--- src/rtl/rotor_stepper_if.sv ---
// rotor_stepper_if: request/handshake and rotor-drive bundle for rotor_stepper.
// master = requester side (key/seek/zero requests), slave = rotor_stepper.
interface rotor_stepper_if;
    logic        key_valid;
    logic        key_ready;
    logic        set_valid;
    logic [14:0] set_pos;
    logic        zero_req;
    logic        set_err;
    logic        rotate_r;
    logic        rotate_m;
    logic        rotate_l;
    logic        rotor_reset;
    logic [4:0]  pos_r;
    logic [4:0]  pos_m;
    logic [4:0]  pos_l;
    logic        enc_valid;
    logic        busy;

    modport master (
        output key_valid, set_valid, set_pos, zero_req,
        input  key_ready, set_err, rotate_r, rotate_m, rotate_l, rotor_reset,
               pos_r, pos_m, pos_l, enc_valid, busy
    );

    modport slave (
        input  key_valid, set_valid, set_pos, zero_req,
        output key_ready, set_err, rotate_r, rotate_m, rotate_l, rotor_reset,
               pos_r, pos_m, pos_l, enc_valid, busy
    );
endinterface

--- src/rtl/rotor_stepper.sv ---
// rotor_stepper: turns key presses into Enigma-style rotate strobes for the
// right/middle/left rotors, keeps shadow positions, and supports zeroing and
// seeking to a programmed start position.
// Build option: define DOUBLE_STEP_EN for the historical middle-rotor
// double-step; leave undefined for pure odometer stepping.
module rotor_stepper #(
    parameter int unsigned NOTCH_R       = 16,
    parameter int unsigned NOTCH_M       = 4,
    parameter int unsigned NOTCH_L       = 21,
    parameter int unsigned SETTLE_CYCLES = 2
) (
    input  logic            clock,
    input  logic            reset,
    rotor_stepper_if.slave  bus
);

    // Parameter sanity checks at elaboration time.
    if (NOTCH_R > 25 || NOTCH_M > 25 || NOTCH_L > 25) begin : g_bad_notch
        $error("rotor_stepper: notch positions must be 0..25");
    end
    if (SETTLE_CYCLES < 1 || SETTLE_CYCLES > 15) begin : g_bad_settle
        $error("rotor_stepper: SETTLE_CYCLES must be 1..15");
    end

    localparam logic [4:0] NR       = 5'(NOTCH_R);
    localparam logic [4:0] NM       = 5'(NOTCH_M);
    localparam logic [4:0] LAST_POS = 5'd25;
    localparam logic [3:0] SETTLE_LOAD = 4'(SETTLE_CYCLES - 1);

    typedef enum logic [3:0] {
        ST_IDLE,
        ST_STEP,
        ST_SETTLE,
        ST_VALID,
        ST_SEEK_PULSE,
        ST_SEEK_GAP,
        ST_SEEK_ERR,
        ST_ZPREP,
        ST_ZPULSE,
        ST_ZGAP
    } state_t;

    state_t     state, state_nx;
    logic [3:0] cnt, cnt_nx;
    logic [4:0] pos_r, pos_m, pos_l;
    logic [4:0] pos_r_nx, pos_m_nx, pos_l_nx;
    logic [4:0] tgt_r, tgt_m, tgt_l;
    logic [4:0] tgt_r_nx, tgt_m_nx, tgt_l_nx;
    logic       rot_r, rot_m, rot_l;
    logic       rot_r_nx, rot_m_nx, rot_l_nx;
    logic       rrst, rrst_nx;
    logic       enc, enc_nx;
    logic       err, err_nx;
    logic       ready, ready_nx;
    logic       busy_q, busy_nx;

    logic [4:0] req_l, req_m, req_r;
    logic       req_bad;
    logic [4:0] seek_l, seek_m, seek_r;
    logic       need_l, need_m, need_r;
    logic       key_m, key_l;

    function automatic logic [4:0] inc_pos(input logic [4:0] p);
        return (p == LAST_POS) ? 5'd0 : p + 5'd1;
    endfunction

    assign req_l   = bus.set_pos[14:10];
    assign req_m   = bus.set_pos[9:5];
    assign req_r   = bus.set_pos[4:0];
    assign req_bad = (req_l > LAST_POS) || (req_m > LAST_POS) || (req_r > LAST_POS);

    // Seek targets come straight from set_pos on acceptance, from the latched copy afterwards.
    always_comb begin
        seek_l = tgt_l;
        seek_m = tgt_m;
        seek_r = tgt_r;
        if (state == ST_IDLE) begin
            seek_l = req_l;
            seek_m = req_m;
            seek_r = req_r;
        end
        need_l = (pos_l != seek_l);
        need_m = (pos_m != seek_m);
        need_r = (pos_r != seek_r);
    end

    // Notch decisions for a key step, based on positions before the step.
`ifdef DOUBLE_STEP_EN
    always_comb begin
        key_l = (pos_m == NM);
        key_m = (pos_r == NR) || key_l;
    end
`else
    // Odometer: the left rotor only advances when the middle rotor actually
    // turns over, so the middle notch alone never moves it.
    always_comb begin
        key_m = (pos_r == NR);
        key_l = key_m && (pos_m == NM);
    end
`endif

    // Next-state and next-output logic; every output is registered from here.
    always_comb begin
        state_nx = state;
        cnt_nx   = cnt;
        pos_r_nx = pos_r;
        pos_m_nx = pos_m;
        pos_l_nx = pos_l;
        tgt_r_nx = tgt_r;
        tgt_m_nx = tgt_m;
        tgt_l_nx = tgt_l;
        rot_r_nx = 1'b0;
        rot_m_nx = 1'b0;
        rot_l_nx = 1'b0;
        rrst_nx  = 1'b0;
        enc_nx   = 1'b0;
        err_nx   = 1'b0;

        unique case (state)
            ST_IDLE: begin
                if (bus.zero_req) begin
                    state_nx = ST_ZPREP;
                    rrst_nx  = 1'b1;
                end else if (bus.set_valid) begin
                    if (req_bad) begin
                        state_nx = ST_SEEK_ERR;
                        err_nx   = 1'b1;
                    end else begin
                        tgt_l_nx = req_l;
                        tgt_m_nx = req_m;
                        tgt_r_nx = req_r;
                        rot_l_nx = need_l;
                        rot_m_nx = need_m;
                        rot_r_nx = need_r;
                        if (need_l) pos_l_nx = inc_pos(pos_l);
                        if (need_m) pos_m_nx = inc_pos(pos_m);
                        if (need_r) pos_r_nx = inc_pos(pos_r);
                        // Already on target: spend the single GAP cycle, then back to IDLE.
                        state_nx = (need_l || need_m || need_r) ? ST_SEEK_PULSE : ST_SEEK_GAP;
                    end
                end else if (bus.key_valid) begin
                    state_nx = ST_STEP;
                    rot_r_nx = 1'b1;
                    rot_m_nx = key_m;
                    rot_l_nx = key_l;
                    pos_r_nx = inc_pos(pos_r);
                    if (key_m) pos_m_nx = inc_pos(pos_m);
                    if (key_l) pos_l_nx = inc_pos(pos_l);
                end
            end

            ST_STEP: begin
                state_nx = ST_SETTLE;
                cnt_nx   = SETTLE_LOAD;
            end

            ST_SETTLE: begin
                if (cnt == 4'd0) begin
                    state_nx = ST_VALID;
                    enc_nx   = 1'b1;
                end else begin
                    cnt_nx = cnt - 4'd1;
                end
            end

            ST_VALID: state_nx = ST_IDLE;

            ST_SEEK_PULSE: state_nx = ST_SEEK_GAP;

            ST_SEEK_GAP: begin
                if (need_l || need_m || need_r) begin
                    state_nx = ST_SEEK_PULSE;
                    rot_l_nx = need_l;
                    rot_m_nx = need_m;
                    rot_r_nx = need_r;
                    if (need_l) pos_l_nx = inc_pos(pos_l);
                    if (need_m) pos_m_nx = inc_pos(pos_m);
                    if (need_r) pos_r_nx = inc_pos(pos_r);
                end else begin
                    state_nx = ST_IDLE;
                end
            end

            ST_SEEK_ERR: state_nx = ST_IDLE;

            ST_ZPREP: begin
                state_nx = ST_ZPULSE;
                rrst_nx  = 1'b1;
                rot_r_nx = 1'b1;
                rot_m_nx = 1'b1;
                rot_l_nx = 1'b1;
                pos_r_nx = '0;
                pos_m_nx = '0;
                pos_l_nx = '0;
            end

            ST_ZPULSE: state_nx = ST_ZGAP;

            ST_ZGAP: state_nx = ST_IDLE;

            default: state_nx = ST_IDLE;
        endcase

        ready_nx = (state_nx == ST_IDLE);
        busy_nx  = (state_nx != ST_IDLE);
    end

    // State, shadow positions and registered outputs.
    always_ff @(posedge clock or negedge reset) begin
        if (!reset) begin
            state  <= ST_IDLE;
            cnt    <= '0;
            pos_r  <= '0;
            pos_m  <= '0;
            pos_l  <= '0;
            tgt_r  <= '0;
            tgt_m  <= '0;
            tgt_l  <= '0;
            rot_r  <= 1'b0;
            rot_m  <= 1'b0;
            rot_l  <= 1'b0;
            rrst   <= 1'b0;
            enc    <= 1'b0;
            err    <= 1'b0;
            ready  <= 1'b1;
            busy_q <= 1'b0;
        end else begin
            state  <= state_nx;
            cnt    <= cnt_nx;
            pos_r  <= pos_r_nx;
            pos_m  <= pos_m_nx;
            pos_l  <= pos_l_nx;
            tgt_r  <= tgt_r_nx;
            tgt_m  <= tgt_m_nx;
            tgt_l  <= tgt_l_nx;
            rot_r  <= rot_r_nx;
            rot_m  <= rot_m_nx;
            rot_l  <= rot_l_nx;
            rrst   <= rrst_nx;
            enc    <= enc_nx;
            err    <= err_nx;
            ready  <= ready_nx;
            busy_q <= busy_nx;
        end
    end

    assign bus.key_ready   = ready;
    assign bus.busy        = busy_q;
    assign bus.set_err     = err;
    assign bus.enc_valid   = enc;
    assign bus.rotate_r    = rot_r;
    assign bus.rotate_m    = rot_m;
    assign bus.rotate_l    = rot_l;
    assign bus.rotor_reset = rrst;
    assign bus.pos_r       = pos_r;
    assign bus.pos_m       = pos_m;
    assign bus.pos_l       = pos_l;

endmodule

--- src/flat_wrapper.sv ---
// flat-port wrapper written by rule: the top's interface ports become plain ports
module rotor_stepper_flat 
#(
    parameter int unsigned NOTCH_R       = 16,
    parameter int unsigned NOTCH_M       = 4,
    parameter int unsigned NOTCH_L       = 21,
    parameter int unsigned SETTLE_CYCLES = 2
)
  (clock, reset, bus_key_valid, bus_set_valid, bus_set_pos, bus_zero_req, bus_key_ready, bus_set_err, bus_rotate_r, bus_rotate_m, bus_rotate_l, bus_rotor_reset, bus_pos_r, bus_pos_m, bus_pos_l, bus_enc_valid, bus_busy);
  rotor_stepper_if bus_i ();
  input  logic clock;
  input  logic reset;
  input wire logic [$bits(bus_i.key_valid)-1:0] bus_key_valid;
  input wire logic [$bits(bus_i.set_valid)-1:0] bus_set_valid;
  input wire logic [$bits(bus_i.set_pos)-1:0] bus_set_pos;
  input wire logic [$bits(bus_i.zero_req)-1:0] bus_zero_req;
  output wire logic [$bits(bus_i.key_ready)-1:0] bus_key_ready;
  output wire logic [$bits(bus_i.set_err)-1:0] bus_set_err;
  output wire logic [$bits(bus_i.rotate_r)-1:0] bus_rotate_r;
  output wire logic [$bits(bus_i.rotate_m)-1:0] bus_rotate_m;
  output wire logic [$bits(bus_i.rotate_l)-1:0] bus_rotate_l;
  output wire logic [$bits(bus_i.rotor_reset)-1:0] bus_rotor_reset;
  output wire logic [$bits(bus_i.pos_r)-1:0] bus_pos_r;
  output wire logic [$bits(bus_i.pos_m)-1:0] bus_pos_m;
  output wire logic [$bits(bus_i.pos_l)-1:0] bus_pos_l;
  output wire logic [$bits(bus_i.enc_valid)-1:0] bus_enc_valid;
  output wire logic [$bits(bus_i.busy)-1:0] bus_busy;
  assign bus_i.key_valid = bus_key_valid;
  assign bus_i.set_valid = bus_set_valid;
  assign bus_i.set_pos = bus_set_pos;
  assign bus_i.zero_req = bus_zero_req;
  assign bus_key_ready = bus_i.key_ready;
  assign bus_set_err = bus_i.set_err;
  assign bus_rotate_r = bus_i.rotate_r;
  assign bus_rotate_m = bus_i.rotate_m;
  assign bus_rotate_l = bus_i.rotate_l;
  assign bus_rotor_reset = bus_i.rotor_reset;
  assign bus_pos_r = bus_i.pos_r;
  assign bus_pos_m = bus_i.pos_m;
  assign bus_pos_l = bus_i.pos_l;
  assign bus_enc_valid = bus_i.enc_valid;
  assign bus_busy = bus_i.busy;
  rotor_stepper #(.NOTCH_R(NOTCH_R), .NOTCH_M(NOTCH_M), .NOTCH_L(NOTCH_L), .SETTLE_CYCLES(SETTLE_CYCLES)) u_core (.clock(clock), .reset(reset), .bus(bus_i));
endmodule
--- config.mk ---
export PLATFORM = asap7
export DESIGN_NAME = rotor_stepper_flat
export DESIGN_NICKNAME = d
export VERILOG_FILES = /design/src/rtl/rotor_stepper_if.sv /design/src/rtl/rotor_stepper.sv /design/src/flat_wrapper.sv
export SDC_FILE = /design/constraint.sdc
export NUM_CORES = 1
export LEC_CHECK = 0
export BUFFER_PORTS_ARGS = -buffer_cell BUFx4_ASAP7_75t_R
export CORE_ASPECT_RATIO = 0.6
export CORE_MARGIN = 2.5
export CORE_UTILIZATION = 40
export CORNER = BC
export DETAILED_ROUTE_END_ITERATION = 16
export SLEW_MARGIN = 30
export SYNTH_ARGS = -nofsm -noshare
export SYNTH_HDL_FRONTEND = slang
export SYNTH_SLANG_ARGS = --single-unit
--- constraint.sdc ---
# times in ps, capacitances in fF
create_clock -name clock -period 510 [get_ports clock]
set_input_delay 102 -clock clock [delete_from_list [all_inputs] [get_ports clock]]
set_output_delay 102 -clock clock [all_outputs]
set_load 2 [all_outputs]
==> impl_metrics.ini, run 1 <==
[power]
ir_drop_mv = 3.461
p_clk_share_pct = 10.1
p_total_mw = 0.9334
powerDensity_nw_per_um2 = 18500
p_leak_nw = 25.93
p_switching_mw = 0.3750
seqPwrFrac_pct = 29.8
sw_frac_of_total_pct = 40.17
p_int_mw = 0.5584
comb_power_share_pct = 60.1

[logic_synthesis]
synth_top_area_share_pct = 40.22
ys_ff_latch = 46
ys_seq_area_share_pct = 40.22
avgSynthCellArea_sq_um = 0.1322
synth_cells = 328
netlist_area_sq_um = 43.36
synth_top_cell_by_area = DFFASRHQNx1
synthArstFlopShare_pct = 100.0
yosys_most_used_dff = DFFASRHQNx1
synthTopCellsByArea = DFFASRHQNx1 (40%), AO21x1 (8.3%), OA211x2 (4.8%)
synth_warnings = 1
synth_cell_types = 29

[clock_network]
post_cts.repair.setup_buffers = 0
clk_latency_ps = 44
max-clock-path-buffers = 2
clkTransAtPathRegs_ps = 20
clock-root-buffer = BUFx4
holdBufCountCts = 0
cts_tree = done
clkSinkCount = 46
cts-resized-gates = 0
htreeDepth = 2
numCtsBuffers = 5

[setup_path]
start_kind = flip-flop
arrival_ps = 382
cp-end-kind = flip-flop
criticalPathCategory = reg -> reg
cp_max_fo = 39
crit_required_ps = 540

[detailed_routing]
wl_per_cell_microns = 2.139
wl_m3_microns = 382
post-route-drc-count = 0
viasPerCell = 7.152
top_layer = M5
ant_nets = 0
firstDrtPassIters = 4
num_vias = 3297
wl_m2_microns = 443
dr_wl_m4_microns = 118
drt-initial-drc-count = 84
wl_microns = 986

[sta]
whs_ps = 45.33
finalHoldViolations = 0
fmax_mhz = 2841
period_minus_slack_ps = 351.9
skew_ps = 3.159
rsz0062_at_grt = no
finalMaxSlewViolations = 0
setup_tns_ps = 0
finalCritPeriodShare_pct = 69.01
slew_headroom_pct = 60.07
setup_viol_count_final = 0
worstMarginPinSlew_ps = 127.8

[finish]
diodes = 0
syn2layout_area_growth_pct = 16.38
layout_commonest_cell = BUFx4
final_cell_mix = BUFx4 (47), DFFASRHQNx1 (46), TIEHIx1 (46)
nets = 422
drive_above_1_share_pct = 28.54

[global_routing]
grt-ovfl-total = 0
grt_pass1_vias = 2826
grt_max_degree = 47
grt_pass1_wl_microns = 1511
track_usage_pct = 4.921

[die]
ios = 43
die_area_sq_um = 240.9
fp.dieW_microns = 18.44
fp-row-count = 29
die_h_microns = 13.07
core_sq_um = 104.9
initial_core_util_pct = 41.35

[place]
place.gp.congestion = 0.5290
io_buffers = 42
dp_hpwl_microns = 760

[min_path]
hold_path.class = reg -> reg

[job]
cap_violations = 0

[outcome]
status = finished clean
==> path summary, 6_finish.rpt <==
path                                       from                    to  slack (ps)  cells after the start
worst max-delay path            u_core.state[1]   u_core.bus.pos_m[2]         158                      8
worst min-delay path              u_core.cnt[3]         u_core.cnt[3]          45                      1
worst max register to register  u_core.state[1]   u_core.bus.pos_m[2]         158                      8
worst min register to register    u_core.cnt[3]         u_core.cnt[3]          45                      1
max in group asynchronous                 reset  u_core.bus.key_ready         384                      1
min in group asynchronous                 reset   u_core.bus.rotate_m          67                      1
==> power groups by stage <==
stage	combinational (mW)	clock, mW	sequential, mW
floorplan	0.527	0	0.248
global placement	0.559	0	0.282
detailed placement	0.562	0	0.282
CTS	0.564	0.0947	0.278
global route	0.589	0.0990	0.283
finish	0.561	0.0939	0.278
==> Yosys cell counts, types with 5 or more instances <==
| cell type | n |
|---|---|
| DFFASRHQNx1 | 46 |
| INVx1 | 43 |
| AO21x1 | 41 |
| NOR2x1 | 22 |
| NAND2x1 | 19 |
| OA211x2 | 18 |
| OA21x2 | 15 |
| BUFx2 | 14 |
| OR3x1 | 14 |
| AND2x2 | 11 |
| OAI21x1 | 11 |
| XNOR2x2 | 11 |
| OR2x2 | 9 |
| OR4x1 | 9 |
| AND3x1 | 7 |
| AO22x1 | 7 |
| AO32x1 | 7 |
| AND4x1 | 5 |
| BUFx6f | 5 |
==> routing by layer <==
metal | up-vias | GRT usage [%]
M7 | - | 0
M3 | 202 | 7.851
M6 | 0 | 0
M1 | 1235 | -
M5 | 0 | 1.324
M2 | 1831 | 12.58
M4 | 29 | 2.348
==> flip-flops by register name, indices dropped and copies added, names as in the netlist <==
signal                  cells
u_core.bus.busy             1
u_core.bus.enc_valid        1
u_core.bus.key_ready        1
u_core.bus.pos_l            5
u_core.bus.pos_m            5
u_core.bus.pos_r            5
u_core.bus.rotate_l         1
u_core.bus.rotate_m         1
u_core.bus.rotate_r         1
u_core.bus.rotor_reset      1
u_core.bus.set_err          1
u_core.cnt                  4
u_core.state                4
u_core.tgt_l                5
u_core.tgt_m                5
u_core.tgt_r                5
==> kinds of logic after synthesis <==
kind of cell,synth area share (%)
buf+inv,8.574
flops,40.22
other cells,0.1009
compound gates,25.49
simple gates,21.55
xor+xnor,4.069
==> layout make-up <==
class                   instances  area, sq um
multi-input cells             218        22.16
inverters                      43        1.881
tie cells                      46        2.012
well taps                      58        1.691
repair buffers                 42        4.287
flip-flops and latches         46        17.44
fillers                       595        54.40
clock buffers                   8       0.9914
==> through the flow <==
step | worst slack [ps] | std cells | utilization (%) | instance area, sq um
6_report | 158.1 | 461 | 48.12 | 50.46
3_3_place_gp | 172.6 | 453 | 47.18 | 49.47
4_1_cts | 161.9 | 461 | 48.12 | 50.46
5_1_grt | 151.0 | 461 | 48.12 | 50.46
2_1_floorplan | 226.4 | 373 | - | 45.33
3_5_place_dp | 164.8 | 453 | 47.18 | 49.47
==> critical path, cell delays in order, from the launching register on <==
cell and delay, ps:
DFFASRHQNx1 62, AND4x2 80, AND2x2 29, AO21x1 13, XNOR2x2 25, OR4x1 37, OR5x1 40, OA211x2 31
OAI21x1 9
(Power assumes the default switching activity.)
==> run 2, diff against run 1 <==
- ABC_AREA: unset -> 1
- clock period: 510 -> 350 ps (I/O delays scaled with it)
==> run 2 against run 1 <==
Net effect: total power up 120%; largest power group unchanged; critical path type unchanged; synthesized cell count increased by 65%; utilization down 2.8 points; count of clock-buffer cells in the layout shrank 3; clock power rose by 21%; cell count up 49%; fmax rose by 6.5%.
==> impl_metrics.ini, run 2 <==
[power]
p_switching_mw = 1.120
seqPwrFrac_pct = 18.9
p_int_mw = 0.8905
p_clk_share_pct = 5.7
ir_drop_mv = 7.475
sw_frac_of_total_pct = 55.72
powerDensity_nw_per_um2 = 27620
p_leak_nw = 38.37
comb_power_share_pct = 75.4

[sta]
setup_viol_count_final = 0
skew_ps = 3.639
setup_tns_ps = 0
period_minus_slack_ps = 330.5
whs_ps = 31.19
rsz0062_at_grt = no
finalCritPeriodShare_pct = 94.44
finalHoldViolations = 0
worstMarginPinSlew_ps = 137.2
fmax_mhz = 3025
slew_headroom_pct = 57.12
finalMaxSlewViolations = 0

[die]
fp-row-count = 36
core_sq_um = 160.6
fp.dieW_microns = 21.57
die_area_sq_um = 322.2
ios = 43
die_h_microns = 14.94
initial_core_util_pct = 41.02

[logic_synthesis]
synthArstFlopShare_pct = 100.0
yosysMostFrequentCell = INVx1
synth_top_cell_by_area = DFFASRHQNx1
ys_seq_area_share_pct = 26.47
synth_warnings = 1
synthTopCellsByArea = DFFASRHQNx1 (26%), OAI21x1 (10%), NAND2x1 (10%)
netlist_area_sq_um = 65.89
synth_cells = 541
yosys_most_used_dff = DFFASRHQNx1
synth_top_area_share_pct = 26.47
ys_top_cells_by_count = INVx1 (79), NAND2x1 (77), OAI21x1 (58)
synth_cell_types = 34
ys_ff_latch = 46
avgSynthCellArea_sq_um = 0.1218

[finish]
stdcell_area_sq_um = 72.81
multi_input_area_sq_um = 41.63
diodes = 0
seqCellArea_sq_um = 17.44
nets = 635
syn2layout_area_growth_pct = 10.51
utilization_pct = 45.33
fillers = 871
drive_above_1_share_pct = 20.45
final_cell_mix = INVx1 (79), NAND2x1 (77), OAI21x1 (58)
layout_commonest_cell = INVx1

[setup_path]
critPathMaxStageDelay_ps = 64
cp_max_fo = 20
reg2reg_from = u_core.state[1]
cp_cell_sequence = NAND2x2 > BUFx3 > NOR3x1 > OAI21x1 > NAND2x1 > NAND2x1 > NOR2x2 > NAND2x2 > NOR2x2 > NAND2x2 > OAI21x1 > BUFx3 > OAI21x1 > NAND2x1
reg2reg_slack_ps = 19
crit_required_ps = 390
arrival_ps = 371
rr_worst_depth = 14
start_kind = flip-flop
criticalPathCategory = reg -> reg
cp-end-kind = flip-flop
r2r_end = u_core.bus.pos_l[4]
slowest_stage = DFFASRHQNx1

[place]
io_buffers = 42
dp_hpwl_microns = 1238
place.gp.congestion = 0.6228
postPlaceCellArea_sq_um = 72.05

[job]
cap_violations = 0

[detailed_routing]
drt-initial-drc-count = 91
wl_per_cell_microns = 2.215
wl_microns = 1524
ant_nets = 0
viasPerCell = 7.017
num_vias = 4828
post-route-drc-count = 0
firstDrtPassIters = 4

[clock_network]
htreeDepth = 2
cts-resized-gates = 0
cts_tree = done
numCtsBuffers = 5
clock-root-buffer = BUFx4
max-clock-path-buffers = 2
holdBufCountCts = 0
clkTransAtPathRegs_ps = 23
post_cts.repair.setup_buffers = 0
clkSinkCount = 46
clk_latency_ps = 45

[global_routing]
grt-ovfl-total = 0
track_usage_pct = 5.698
grt_max_degree = 47
grt_pass1_wl_microns = 2347
grt_pass1_vias = 4108

[min_path]
hold_path.class = in -> async

[outcome]
status = finished clean
-- run 2: how the worst max path moves through the flow --
stage,from,to,cells after the start
after global routing,u_core.state[2],u_core.bus.pos_l[4],13
after floorplan,u_core.state[1],u_core.bus.pos_m[3],13
final,u_core.state[1],u_core.bus.pos_l[4],14
after CTS,u_core.state[2],u_core.bus.pos_l[4],13
after detailed placement,u_core.state[2],u_core.bus.pos_l[4],13
after global placement,u_core.state[1],u_core.bus.pos_r[0],13
-- run 2: final cells by class --
type | instances | area share [%]
clock inverter | 3 | 0.3404
tap | 72 | 2.883
timing repair buffer | 52 | 7.089
sequential | 46 | 23.95
inverter | 83 | 5.106
clock buffer | 5 | 0.7008
multi-input combinational | 381 | 57.17
tie | 46 | 2.763
-- run 2: critical path, delay by kind of cell, from the launching register on --
kind / cells / cell delay (ps)
AO/OA/AOI/OAI: 3 / 40
buffers and inverters: 2 / 63
flip-flops: 1 / 64
AND/OR/NAND/NOR: 9 / 141
-- run 2: power by group through the flow --
stage	registers (mW)	clock network, mW	logic [mW]
after global placement	0.384	0	1.51
after floorplan	0.353	0	1.40
after global routing	0.385	0.122	1.59
after detailed placement	0.384	0	1.52
final	0.380	0.114	1.52
after CTS	0.379	0.118	1.52
-- run 2: metrics by stage --
step	power, mW	setup WS, ps	cells
2_1_floorplan	1.756	69.95	586
5_1_grt	2.098	4.400	688
4_1_cts	2.020	24.30	688
3_3_place_gp	1.896	29.82	680
3_5_place_dp	1.905	28.40	680
6_report	2.011	19.45	688
-- run 2: routing by layer --
| metal | global-route usage, % | part of all wire (%) | routed length [microns] |
|---|---|---|---|
| M7 | 0 | 0 | 0 |
| M5 | 0.6827 | 1.2 | 18 |
| M3 | 8.447 | 38 | 577 |
| M6 | 0 | 0.13 | 2 |
| M2 | 16.55 | 48 | 725 |
| M4 | 2.414 | 13 | 200 |
-- run 2: cell families (layout without fill, tap and decap cells) --
group / after synthesis / in the layout / share of synthesized area [%]
compound gates: 142 / 142 / 23.68
xor+xnor: 11 / 11 / 2.678
buf+inv: 113 / 143 / 10.29
flops: 46 / 46 / 26.47
other cells: 1 / 46 / 0.06639
simple gates: 228 / 228 / 36.82
==> run 3, diff against run 2 <==
- RECOVER_POWER: unset -> 50
==> run 3 against run 2 <==
Net effect: non-clock buffer count stayed put; clock power hardly changed; critical endpoint unchanged; sequential cell count stayed put; total power hardly changed; count of clock-buffer cells in the layout stayed put; critical path type unchanged; fmax is 0.12% higher.
==> impl_metrics.ini, run 3 (synthesis gave the netlist of run 2 again) <==
[outcome]
status = finished clean

[sta]
setup_viol_count_final = 0
setup_ws_ps = 19.83
fmax_mhz = 3029
rsz0062_at_grt = no
finalMaxSlewViolations = 0
setup_tns_ps = 0
finalHoldViolations = 0
finalCritPeriodShare_pct = 94.33
whs_ps = 40.93
worstMarginPinSlew_ps = 193.2
skew_ps = 3.402
period_minus_slack_ps = 330.2
slew_headroom_pct = 39.63

[job]
cap_violations = 0

[clock_network]
cts_tree = done
holdBufCountCts = 0
cts-resized-gates = 0
htreeDepth = 2
clock-root-buffer = BUFx4
max-clock-path-buffers = 2
clkSinkCount = 46
clkTransAtPathRegs_ps = 23
numCtsBuffers = 5
post_cts.repair.setup_buffers = 0
clk_latency_ps = 45

[power]
powerDensity_nw_per_um2 = 27620
ir_drop_mv = 7.470
p_leak_nw = 38.32

[detailed_routing]
drt-initial-drc-count = 87
wl_per_cell_microns = 2.215
num_vias = 4790
wl_microns = 1524
ant_nets = 0
firstDrtPassIters = 4
post-route-drc-count = 0
viasPerCell = 6.962

[setup_path]
slowest_stage = DFFASRHQNx1
r2r_end = u_core.bus.pos_l[4]
path_buf_inv = 2
endpoint = u_core.bus.pos_l[4]
cp-startpoint = u_core.state[2]
start_kind = flip-flop
critPathTopFamily = simple AND/OR/NAND/NOR gates
critPathMaxStageDelay_ps = 59
crit_required_ps = 381
arrival_ps = 362
cp_cell_sequence = NAND2x2 > BUFx3 > NOR3x1 > OAI21x1 > NAND2x1 > NAND2x1 > NOR2x2 > NAND2x1 > NOR3x1 > AOI21x1 > BUFx3 > NAND3x1 > NAND2x1
cp_max_fo = 20
cp.depth = 13
criticalPathCategory = reg -> reg
cpMostUsedCell = NAND2x1
reg2reg_slack_ps = 20
cp-end-kind = flip-flop
reg2reg_from = u_core.state[2]
rr_worst_depth = 13

[global_routing]
m4_usage_pct = 2.414
gr-usage-m2_pct = 16.55
grt-ovfl-total = 0
grtUsagem3_pct = 8.447
grt_pass1_vias = 4108
grt_max_degree = 47
grt_pass1_wl_microns = 2347
track_usage_pct = 5.698
grt.busiest_layer = M2

[die]
fp-row-count = 36
core_sq_um = 160.6
die_area_sq_um = 322.2
die_h_microns = 14.94
fp.dieW_microns = 21.57
initial_core_util_pct = 41.02
ios = 43

[place]
dpl_worst_slack_ps = 28.40
dp_hpwl_microns = 1238
io_buffers = 42
place.gp.congestion = 0.6228

[finish]
drive_above_1_share_pct = 20.45
syn2layout_area_growth_pct = 10.44
utilization_pct = 45.31
fillers = 871
layout_commonest_cell = INVx1
nets = 635
diodes = 0
final_cell_mix = INVx1 (79), NAND2x1 (77), OAI21x1 (58)

[min_path]
hold_path.class = reg -> reg
worstHoldStart = u_core.cnt[0]
## run 3: cell count changes in the layout (fill, tap and decap cells not counted)
cell,change
BUFx4,-1
BUFx3,-1
BUFx2,+2
## run 3: area by class of cell
type | instances | area, sq um | area share (%)
flip-flops and latches | 46 | 17.44 | 23.96
inverters | 83 | 3.718 | 5.109
tie cells | 46 | 2.012 | 2.765
clock buffers | 5 | 0.5103 | 0.7013
repair buffers | 52 | 5.118 | 7.033
well taps | 72 | 2.100 | 2.885
clock inverters | 3 | 0.2479 | 0.3406
multi-input cells | 381 | 41.63 | 57.20
## run 3: layer usage
layer / part of all wire [%] / vias to the layer above / routed length (microns)
M1: - / 1852 / -
M2: 47 / 2610 / 723
M3: 38 / 304 / 576
M4: 14 / 24 / 206
M5: 1.2 / 0 / 18
M6: 0 / 0 / 0
M7: 0 / - / 0
## run 3: worst register-to-register path: stages, from the launching register on
cell	delay, ps
DFFASRHQNx1	59
NAND2x2	24
BUFx3	37
NOR3x1	41
OAI21x1	16
NAND2x1	8
NAND2x1	14
NOR2x2	17
NAND2x1	24
NOR3x1	14
AOI21x1	11
BUFx3	26
NAND3x1	17
NAND2x1	10
## run 3: where the power goes
| part | switching [mW] | internal [mW] | leakage (nW) |
|---|---|---|---|
| clock | 0.0744 | 0.0401 | 0.560 |
| combinational | 0.952 | 0.563 | 32.7 |
| sequential | 0.0943 | 0.286 | 5.09 |
| total | 1.12 | 0.889 | 38.3 |
## run 3: worst min-delay path by stage
stage / endpoint / cells after the start
final: u_core.cnt[0] / 1
after global routing: u_core.tgt_l[2] / 2
after CTS: u_core.tgt_r[4] / 1
after detailed placement: u_core.cnt[0] / 1
after global placement: u_core.cnt[0] / 1
after floorplan: u_core.cnt[0] / 1
## run 3: metrics by stage
| step | area (sq um) | total power, mW | std cells |
|---|---|---|---|
| final | 72.77 | 2.010 | 688 |
| after global routing | 72.77 | 2.097 | 688 |
| after CTS | 72.81 | 2.020 | 688 |
| after detailed placement | 72.05 | 1.905 | 680 |
| after global placement | 72.05 | 1.896 | 680 |
| after floorplan | 67.86 | 1.756 | 586 |
